## config.mk

```make
export PLATFORM = asap7
export DESIGN_NAME = fca1_feed_cu_flat
export DESIGN_NICKNAME = d
export VERILOG_FILES = /design/src/rtl/fca1_feed_cu_pkg.sv /design/src/rtl/fca1_feed_cu_if.sv /design/src/rtl/fca1_feed_cu_prims.sv /design/src/rtl/fca1_feed_cu.sv /design/src/flat_wrapper.sv
export SDC_FILE = /design/constraint.sdc
export NUM_CORES = 1
export LEC_CHECK = 0
export BUFFER_PORTS_ARGS = -buffer_cell BUFx2_ASAP7_75t_R
export CORE_UTILIZATION = 46
export CORNER = TC
export CTS_CLUSTER_SIZE = 16
export DETAILED_ROUTE_END_ITERATION = 8
export PLACE_DENSITY_LB_ADDON = 0.15
export RECOVER_POWER = 50
export SLEW_MARGIN = 15
export SYNTH_ARGS = -nofsm -noshare
export SYNTH_HDL_FRONTEND = slang
export SYNTH_SLANG_ARGS = --single-unit
```

## constraint.sdc

```tcl
# times in ps, capacitances in fF
create_clock -name clk -period 230 [get_ports clk]
set_input_delay 11.5 -clock clk [delete_from_list [all_inputs] [get_ports clk]]
set_output_delay 11.5 -clock clk [all_outputs]
set_load 0.5 [all_outputs]
```

## src/rtl/fca1_feed_cu_pkg.sv

```systemverilog
// Shared definitions for the FC-stage input feeder: state encoding and
// the legal range of the input-feature RAM read latency.
package fca1_feed_cu_pkg;

  typedef enum logic [1:0] {
    ST_IDLE  = 2'd0,
    ST_ISSUE = 2'd1,
    ST_GAP   = 2'd2,
    ST_DRAIN = 2'd3
  } feedState_t;

  localparam int RAM_LATENCY_MIN = 1;
  localparam int RAM_LATENCY_MAX = 2;

  // The drain phase is a single cycle, so only latencies of 1 or 2 are
  // handled correctly.
  function automatic bit ramLatencyOk(input int lat);
    return (lat >= RAM_LATENCY_MIN) && (lat <= RAM_LATENCY_MAX);
  endfunction

endpackage

```

## src/rtl/fca1_feed_cu_if.sv

```systemverilog
// Bundle of the feeder's handshake and buffer-read signals. The master side
// is the feeder itself; the slave side is the surrounding datapath (previous
// layer, input-feature RAM and FC control unit).
interface fca1_feed_cu_if #(
  parameter int SIG_DATA_WIDTH   = 32,
  parameter int ADDRESS_SIZE_IFM = 8
);

  logic                        start_from_previous;
  logic                        end_to_previous;
  logic                        end_from_next;
  logic                        ifm_addr_sel;
  logic                        ifm_enable_read;
  logic [ADDRESS_SIZE_IFM-1:0] ifm_address_read_current;
  logic [SIG_DATA_WIDTH-1:0]   ifm_data_in;
  logic [SIG_DATA_WIDTH-1:0]   data_to_next;
  logic                        start_to_next;

  modport master (
    input  start_from_previous,
    input  end_from_next,
    input  ifm_data_in,
    output end_to_previous,
    output ifm_addr_sel,
    output ifm_enable_read,
    output ifm_address_read_current,
    output data_to_next,
    output start_to_next
  );

  modport slave (
    output start_from_previous,
    output end_from_next,
    output ifm_data_in,
    input  end_to_previous,
    input  ifm_addr_sel,
    input  ifm_enable_read,
    input  ifm_address_read_current,
    input  data_to_next,
    input  start_to_next
  );

endinterface

```

## src/rtl/fca1_feed_cu_prims.sv

```systemverilog
// Small reusable building blocks used by the feeder: a fixed-length delay
// line and an enabled data register, both cleared by the async reset.
module delay_2_1 #(
  parameter int delay_cycles = 1,
  parameter int width        = 1
) (
  input  logic             clk,
  input  logic             reset,
  input  logic [width-1:0] d,
  output logic [width-1:0] q
);

  logic [width-1:0] stage_q [delay_cycles];

  // Shift the input through delay_cycles register stages.
  always_ff @(posedge clk or posedge reset) begin
    if (reset) begin
      for (int i = 0; i < delay_cycles; i++) begin
        stage_q[i] <= '0;
      end
    end else begin
      stage_q[0] <= d;
      for (int i = 1; i < delay_cycles; i++) begin
        stage_q[i] <= stage_q[i-1];
      end
    end
  end

  assign q = stage_q[delay_cycles-1];

endmodule

module Register #(
  parameter int DATA_WIDTH = 32
) (
  input  logic                  clk,
  input  logic                  reset,
  input  logic                  enable,
  input  logic [DATA_WIDTH-1:0] d,
  output logic [DATA_WIDTH-1:0] q
);

  logic [DATA_WIDTH-1:0] data_q;

  // Capture d when enabled, otherwise hold the stored word.
  always_ff @(posedge clk or posedge reset) begin
    if (reset) begin
      data_q <= '0;
    end else if (enable) begin
      data_q <= d;
    end
  end

  assign q = data_q;

endmodule

```

## src/rtl/fca1_feed_cu.sv

```systemverilog
// Input-side feeder for the fully-connected stage. Streams IFM_DEPTH words
// from the input-feature buffer into the FC control unit, one word every
// two cycles, each announced by a one-cycle start_to_next pulse.
module fca1_feed_cu
  import fca1_feed_cu_pkg::*;
#(
  parameter int SIG_DATA_WIDTH   = 32,
  parameter int IFM_DEPTH        = 160,
  parameter int RAM_LATENCY      = 1,
  parameter int ADDRESS_SIZE_IFM = $clog2(IFM_DEPTH)
) (
  input logic            clk,
  input logic            reset,
  fca1_feed_cu_if.master bus
);

  localparam logic [ADDRESS_SIZE_IFM-1:0] LAST_ADDR = ADDRESS_SIZE_IFM'(IFM_DEPTH - 1);

  if (!ramLatencyOk(RAM_LATENCY)) begin : gBadLatency
    $error("fca1_feed_cu: RAM_LATENCY must be 1 or 2");
  end

  feedState_t                  state_q, state_d;
  logic [ADDRESS_SIZE_IFM-1:0] addrCnt_q, addrCnt_d;
  logic                        lastWord_q, lastWord_d;
  logic                        readAccept;
  logic                        readValid;
  logic                        endToPrev;
  logic                        addrSel;

  // State, read address and last-word flag; the flag remembers that the
  // read just issued wrapped the counter so GAP can end the frame.
  always_ff @(posedge clk or posedge reset) begin
    if (reset) begin
      state_q    <= ST_IDLE;
      addrCnt_q  <= '0;
      lastWord_q <= 1'b0;
    end else begin
      state_q    <= state_d;
      addrCnt_q  <= addrCnt_d;
      lastWord_q <= lastWord_d;
    end
  end

  // Next-state and control decode. end_from_next is only looked at in ISSUE,
  // and a start outside IDLE is ignored. DRAIN lasts exactly one cycle, which
  // covers the extra in-flight read when the RAM latency is 2.
  always_comb begin
    state_d    = state_q;
    addrCnt_d  = addrCnt_q;
    lastWord_d = lastWord_q;
    readAccept = 1'b0;
    endToPrev  = 1'b0;
    addrSel    = 1'b1;
    case (state_q)
      ST_IDLE: begin
        endToPrev = 1'b1;
        addrSel   = 1'b0;
        if (bus.start_from_previous) begin
          lastWord_d = 1'b0;
          state_d    = ST_ISSUE;
        end
      end
      ST_ISSUE: begin
        if (bus.end_from_next) begin
          readAccept = 1'b1;
          lastWord_d = (addrCnt_q == LAST_ADDR);
          addrCnt_d  = (addrCnt_q == LAST_ADDR) ? '0 : addrCnt_q + ADDRESS_SIZE_IFM'(1);
          state_d    = ST_GAP;
        end
      end
      ST_GAP: begin
        if (lastWord_q) begin
          state_d = (RAM_LATENCY > 1) ? ST_DRAIN : ST_IDLE;
        end else begin
          state_d = ST_ISSUE;
        end
      end
      ST_DRAIN: begin
        state_d = ST_IDLE;
      end
      default: begin
        state_d = ST_IDLE;
      end
    endcase
  end

  delay_2_1 #(
    .delay_cycles (RAM_LATENCY),
    .width        (1)
  ) uReadValid (
    .clk   (clk),
    .reset (reset),
    .d     (readAccept),
    .q     (readValid)
  );

  Register #(
    .DATA_WIDTH (SIG_DATA_WIDTH)
  ) uDataReg (
    .clk    (clk),
    .reset  (reset),
    .enable (readValid),
    .d      (bus.ifm_data_in),
    .q      (bus.data_to_next)
  );

  assign bus.end_to_previous          = endToPrev;
  assign bus.ifm_addr_sel             = addrSel;
  assign bus.ifm_enable_read          = readAccept;
  assign bus.ifm_address_read_current = addrCnt_q;
  assign bus.start_to_next            = readValid;

endmodule
```

## src/flat_wrapper.sv

```systemverilog
// flat-port wrapper written by rule: the top's interface ports become plain ports
module fca1_feed_cu_flat import fca1_feed_cu_pkg::*;
#(
  parameter int SIG_DATA_WIDTH   = 32,
  parameter int IFM_DEPTH        = 160,
  parameter int RAM_LATENCY      = 1,
  parameter int ADDRESS_SIZE_IFM = $clog2(IFM_DEPTH)
)
  (clk, reset, bus_start_from_previous, bus_end_from_next, bus_ifm_data_in, bus_end_to_previous, bus_ifm_addr_sel, bus_ifm_enable_read, bus_ifm_address_read_current, bus_data_to_next, bus_start_to_next);
  fca1_feed_cu_if #(.SIG_DATA_WIDTH(SIG_DATA_WIDTH), .ADDRESS_SIZE_IFM(ADDRESS_SIZE_IFM)) bus_i ();
  input logic clk;
  input logic reset;
  input wire logic [$bits(bus_i.start_from_previous)-1:0] bus_start_from_previous;
  input wire logic [$bits(bus_i.end_from_next)-1:0] bus_end_from_next;
  input wire logic [$bits(bus_i.ifm_data_in)-1:0] bus_ifm_data_in;
  output wire logic [$bits(bus_i.end_to_previous)-1:0] bus_end_to_previous;
  output wire logic [$bits(bus_i.ifm_addr_sel)-1:0] bus_ifm_addr_sel;
  output wire logic [$bits(bus_i.ifm_enable_read)-1:0] bus_ifm_enable_read;
  output wire logic [$bits(bus_i.ifm_address_read_current)-1:0] bus_ifm_address_read_current;
  output wire logic [$bits(bus_i.data_to_next)-1:0] bus_data_to_next;
  output wire logic [$bits(bus_i.start_to_next)-1:0] bus_start_to_next;
  assign bus_i.start_from_previous = bus_start_from_previous;
  assign bus_i.end_from_next = bus_end_from_next;
  assign bus_i.ifm_data_in = bus_ifm_data_in;
  assign bus_end_to_previous = bus_i.end_to_previous;
  assign bus_ifm_addr_sel = bus_i.ifm_addr_sel;
  assign bus_ifm_enable_read = bus_i.ifm_enable_read;
  assign bus_ifm_address_read_current = bus_i.ifm_address_read_current;
  assign bus_data_to_next = bus_i.data_to_next;
  assign bus_start_to_next = bus_i.start_to_next;
  fca1_feed_cu #(.SIG_DATA_WIDTH(SIG_DATA_WIDTH), .IFM_DEPTH(IFM_DEPTH), .RAM_LATENCY(RAM_LATENCY), .ADDRESS_SIZE_IFM(ADDRESS_SIZE_IFM)) u_core (.clk(clk), .reset(reset), .bus(bus_i));
endmodule
```

==> results of run 1 <==
worst paths after layout:
| check | end | depth (start not counted) |
|---|---|---|
| min reg2reg | u_core.lastWord_q | 2 |
| max | u_core.bus.ifm_address_read_current[6] | 4 |
| min in group asynchronous | u_core.bus.ifm_address_read_current[7] | 3 |
| max reg2reg | u_core.bus.ifm_address_read_current[6] | 4 |
| min | u_core.uDataReg.q[1] | 4 |
| max in group asynchronous | u_core.state_q[1] | 3 |
flip-flops by register name, indices dropped and copies added, names as in the netlist:
register                             flops
u_core.bus.ifm_address_read_current      8
u_core.uReadValid.q                      1
u_core.uDataReg.q                       32
u_core.state_q                           2
u_core.lastWord_q                        1
critical path: stages (launching register included):
cell         delay [ps]
DFFASRHQNx1          67
OR4x1                43
OR5x1                57
NOR2x1               18
XNOR2x2              24
cell usage after synthesis:
cell type    number  area [µm²]
AND3x1            3       0.262
BUFx6f            1       0.146
OAI21x1           2       0.233
XNOR2x2           6       0.962
OR4x1             2       0.204
AND5x1            1       0.117
AO22x2            1       0.146
OR5x1             3       0.350
AO21x1           38        3.32
INVx2             1      0.0583
DFFASRHQNx1      44        16.7
NOR2x1            1      0.0875
BUFx2             7       0.510
NAND2x1           5       0.437
AND2x2           34        2.97
TIEHIx1           1      0.0437
OR2x2             1      0.0875
INVx1            45        1.97
power by group:
part | switching (W) | total (W) | leakage (nW) | internal (W)
logic | 0.000236 | 0.000579 | 22.7 | 0.000343
registers | 0.0000424 | 0.000407 | 7.51 | 0.000365
clock network | 0.0000709 | 0.000144 | 1.19 | 0.0000730
total | 0.000349 | 0.00113 | 31.4 | 0.000781
repair_timing:
action,in CTS,in global routing
hold endpoints to repair,73,8
hold buffers,70,8
endpoints found under the setup margin,4,4
pin swaps,3,1
resized for setup,1,1
setup buffers,1,3
logic make-up (layout without fill, tap and decap cells):
family                 after synthesis  in the layout  synth area share (%)
flip-flops                          44             44                  58.3
other                                1             44                 0.153
AO/OA/AOI/OAI                       41             41                  13.0
AND/OR/NAND/NOR                     50             50                  15.8
XOR/XNOR                             6              6                  3.37
buffers and inverters               54            227                  9.38
per-stage QoR:
stage	setup TNS [ps]	area, µm²
floorplan	-14.4	30.5
CTS	0	44.4
global placement	0	38.4
global route	-3.87	45.4
finish	0	45.4
detailed placement	-6.17	38.4
layout make-up:
class                   instances  area (µm²)
flip-flops and latches         44        16.7
multi-input cells              97        9.30
inverters                      46        2.03
tie cells                      44        1.92
well taps                      56        1.63
fillers                       307        13.8
repair buffers                173        12.8
clock buffers                   8       0.948
layer usage:
metal / routed length, µm / track usage, % / up-vias
M1: - / - / 979
M2: 222 / 16.8 / 1285
M3: 332 / 17.1 / 156
M4: 65 / 3.06 / 45
M5: 37 / 3.70 / 0
M6: 0 / 0 / 0
M7: 0 / 0 / -
==> impl_metrics.yaml, run 1 <==
floorplan:
  fp.dieH_um: 9.88
  start_util_pct: 48.3
  die_x_um: 9.88
  pin_count: 80
  rows: 28
  dieArea_um2: 97.7
  fp.coreArea_um2: 59.2
worst_setup_path:
  r2r-start: "u_core.bus.ifm_address_read_current[3]"
  cp_max_fo: 5
  reg2reg_setup_slack_ps: 4
  setup.worst_path.start_class: "flop"
  crit_type: "flop to flop"
  crit_start: "u_core.bus.ifm_address_read_current[3]"
  required_ps: 269
  critPathCaptureType: "flop"
  arrival_ps: 265
cts:
  cts.htree.levels: 2
  cts-root-buf: "BUFx2"
  clock-sinks: 44
  clock_latency_ps: 55
  numCtsBuffers: 5
  clk_pin_slew_ps: 40
  cts_buffer_depth: 2
  cts_tree: "built"
sta:
  clock-skew-final_ps: 5.29
  period_needed_ps: 226
  relSlewSlack_pct: -15.7
  setup_violations: 0
  fmax_mhz: 4420
  tightest_slew_ps: 370
  fin_crit_sh_pct: 98.3
  holdWs_ps: 1.83
  rsz0062_at_grt: "yes"
  slew_viol_final: 45
  worst_slack_ps: 3.93
  hold_viol: 0
job:
  drv_cap: 0
power:
  pwr_density_cell_nw_per_um2: 24900
  p_leak_nw: 31.4
  peakVddDrop_mv: 5.10
  power.total_w: 0.00113
finish:
  post-route-util_pct: 76.6
  syn_to_final_growth_pct: 58.6
  layout_commonest_cell: "BUFx2"
  final_nets: 447
  drive_gt1_share_pct: 54.6
  n_antenna_cell: 0
  layoutNonFillerInstCount: 468
  layout_common_cells: "162 x BUFx2, 45 x INVx1, 44 x DFFASRHQNx1, 44 x TIEHIx1, 38 x AO21x1"
place:
  port_buffers: 79
  dp_cells: 379
  post-place-ws_ps: -3.59
  gp_congestion: 0.534
  dpl.hpwl_um: 420
yosys:
  syn-cell-area_um2: 28.6
  yosysSeqAreaShare_pct: 58.3
  syn_inst: 196
  synth_area_per_cell_um2: 0.146
  yosysWarnings: 1
  ys_ff_latch: 44
  ys_types: 18
run_status:
  violations: "slew limit"
  status: "finished with violations"
detailed_routing:
  drt_wl_total_um: 658
  num_vias: 2465
  ant_nets: 0
  viasPerCell: 5.27
  drtIter0Drc: 59
  wl_per_cell_um: 1.41
  drt-pass1-iter-count: 4
  drc: 0
global_routing:
  grt_max_degree: 45
  grt_util_all_layers_pct: 8.30
  grt_pass1_vias: 2371
  grt_pass1_wl_mm: 1.04
  overflow: 0
min_path:
  min-delay-start: "bus_ifm_data_in[1]"
  hp-class: "input port to flop"
Power figures use the tool's default switching activity.
==> run 2: changes to the inputs <==
--- a/config.mk
+++ b/config.mk
@@ -10,8 +10,10 @@
 export CORNER = TC
 export CTS_CLUSTER_SIZE = 16
 export DETAILED_ROUTE_END_ITERATION = 8
+export HOLD_SLACK_MARGIN = 12.0
 export PLACE_DENSITY_LB_ADDON = 0.15
 export RECOVER_POWER = 50
+export SETUP_SLACK_MARGIN = 30.0
 export SLEW_MARGIN = 15
 export SYNTH_ARGS = -nofsm -noshare
 export SYNTH_HDL_FRONTEND = slang
==> run 2 against run 1 <==
The run still ends with slew limit unresolved. Hold slack improved by 15 ps. Count of clock-buffer cells in the layout fell by 1. Via count rose by 7.6%. Largest power group unchanged.
==> impl_metrics.yaml, run 2 (synthesis gave the netlist of run 1 again) <==
cts:
  clk_pin_slew_ps: 36
  clock_latency_ps: 53
  cts.htree.levels: 2
  numCtsBuffers: 5
  clock-sinks: 44
  cts_buffer_depth: 2
  cts-root-buf: "BUFx2"
  cts_tree: "built"
power:
  pwr_density_cell_nw_per_um2: 25000
  peakVddDrop_mv: 5.53
  p_leak_nw: 35.2
  power.total_w: 0.00120
global_routing:
  grt_max_degree: 45
  grt_pass1_wl_mm: 1.17
  overflow: 0
  grt_util_all_layers_pct: 9.31
  grt_pass1_vias: 2660
worst_setup_path:
  r2r-start: "u_core.state_q[0]"
  reg2reg_setup_slack_ps: 8
  setup.worst_path.start_class: "flop"
  crit_type: "flop to flop"
  reg2reg_to: "u_core.bus.ifm_address_read_current[5]"
  arrival_ps: 258
  required_ps: 265
  cp_max_fo: 6
  rr_worst_depth: 4
  critPathCaptureType: "flop"
detailed_routing:
  viasPerCell: 5.31
  drc: 0
  drt_wl_total_um: 713
  wl_m2_um: 236
  num_vias: 2653
  drt-pass1-iter-count: 4
  drtIter0Drc: 51
  wl_m3_um: 374
  ant_nets: 0
  route.m4.wl_um: 59
  wl_per_cell_um: 1.43
sta:
  tightest_slew_ps: 369
  slew_viol_final: 45
  clock-skew-final_ps: 4.83
  rsz0062_at_grt: "yes"
  period_needed_ps: 222
  setup_violations: 0
  hold_viol: 0
  fmax_mhz: 4500
  fin_crit_sh_pct: 96.6
  relSlewSlack_pct: -15.3
  worst_slack_ps: 7.71
place:
  port_buffers: 79
  dpl.hpwl_um: 418
  post_dp_cell_area_um2: 38.2
  gp_congestion: 0.524
  post-place-ws_ps: 0.881
min_path:
  hp-class: "input port to flop"
  min_to: "u_core.lastWord_q"
  worstHoldPathCells: 5
  min-delay-start: "bus_end_from_next"
floorplan:
  start_util_pct: 48.3
  rows: 28
  dieArea_um2: 97.7
  fp.dieH_um: 9.88
  pin_count: 80
  die_x_um: 9.88
  fp.coreArea_um2: 59.2
finish:
  drive_gt1_share_pct: 58.8
  largest_reg_flops: 32
  layout_commonest_cell: "BUFx2"
  final_nets: 480
  finalInstanceArea_um2: 48.2
  nFillCells: 290
  n_antenna_cell: 0
  syn_to_final_growth_pct: 68.6
  layout_common_cells: "181 x BUFx2, 44 x DFFASRHQNx1, 44 x TIEHIx1"
job:
  drv_cap: 0
run_status:
  violations: "slew limit"
  status: "finished with violations"
run 2: cell count changes in the layout (fill, tap and decap cells not counted), moves of 2 or more:
cell	before	now
AND2x4	0	2
INVx1	45	41
BUFx2	162	181
BUFx6f	0	4
AND2x2	34	32
INVx2	1	4
BUFx3	16	25
run 2: timing repair:
action,in CTS,in global routing
pin swaps,10,1
cloned,1,0
setup buffers,11,4
hold buffers,101,0
hold endpoints to repair,80,0
endpoints found under the setup margin,13,18
resized for setup,13,11
run 2: layout make-up:
type,instances,area (µm²),share of cell area (%)
flip-flops and latches,44,16.7,34.6
multi-input cells,97,9.36,19.4
repair buffers,206,15.8,32.9
tie cells,44,1.92,3.99
well taps,56,1.63,3.39
inverters,46,2.11,4.39
clock buffers,7,0.642,1.33
run 2: per-layer routing:
layer | vias up | global-route usage [%] | part of all wire (%)
M1 | 1044 | - | -
M2 | 1393 | 18.2 | 33
M3 | 166 | 20.4 | 52
M4 | 50 | 2.65 | 8.3
M5 | 0 | 3.92 | 6.0
M6 | 0 | 0 | 0
M7 | - | 0 | 0
run 2: metrics by stage:
stage          TNS [ps]  utilization (%)  hold slack [ps]  instances
2_1_floorplan     -7.07                -             14.5        239
3_3_place_gp          0             64.5             35.0        376
3_5_place_dp          0             64.5             35.3        376
4_1_cts               0             80.4             13.9        496
5_1_grt               0             81.4             16.9        500
6_report              0             81.4             17.1        500
run 2: worst max-delay path by stage:
stage | cells after the start | startpoint | end | slack (ps)
floorplan | 5 | u_core.bus.ifm_address_read_current[1] | u_core.bus.ifm_address_read_current[7] | -4
detailed placement | 4 | u_core.bus.ifm_address_read_current[3] | u_core.bus.ifm_address_read_current[5] | 0.9
finish | 4 | u_core.state_q[0] | u_core.bus.ifm_address_read_current[5] | 8
global placement | 4 | u_core.bus.ifm_address_read_current[3] | u_core.bus.ifm_address_read_current[5] | 6
global route | 4 | u_core.state_q[1] | bus_ifm_enable_read | 2
CTS | 4 | u_core.bus.ifm_address_read_current[3] | u_core.bus.ifm_address_read_current[5] | 8
run 2: power by group:
group          switching (W)  internal [W]  leakage, nW
combinational       0.000267      0.000418         27.0
clock              0.0000668     0.0000447        0.716
sequential         0.0000420      0.000365         7.51
total               0.000376      0.000828         35.2
run 2: critical path, stage by stage (launching register included):
cell and delay [ps]:
DFFASRHQNx1 74, BUFx3 32, OR5x1 57, BUFx3 28
OAI21x1 12
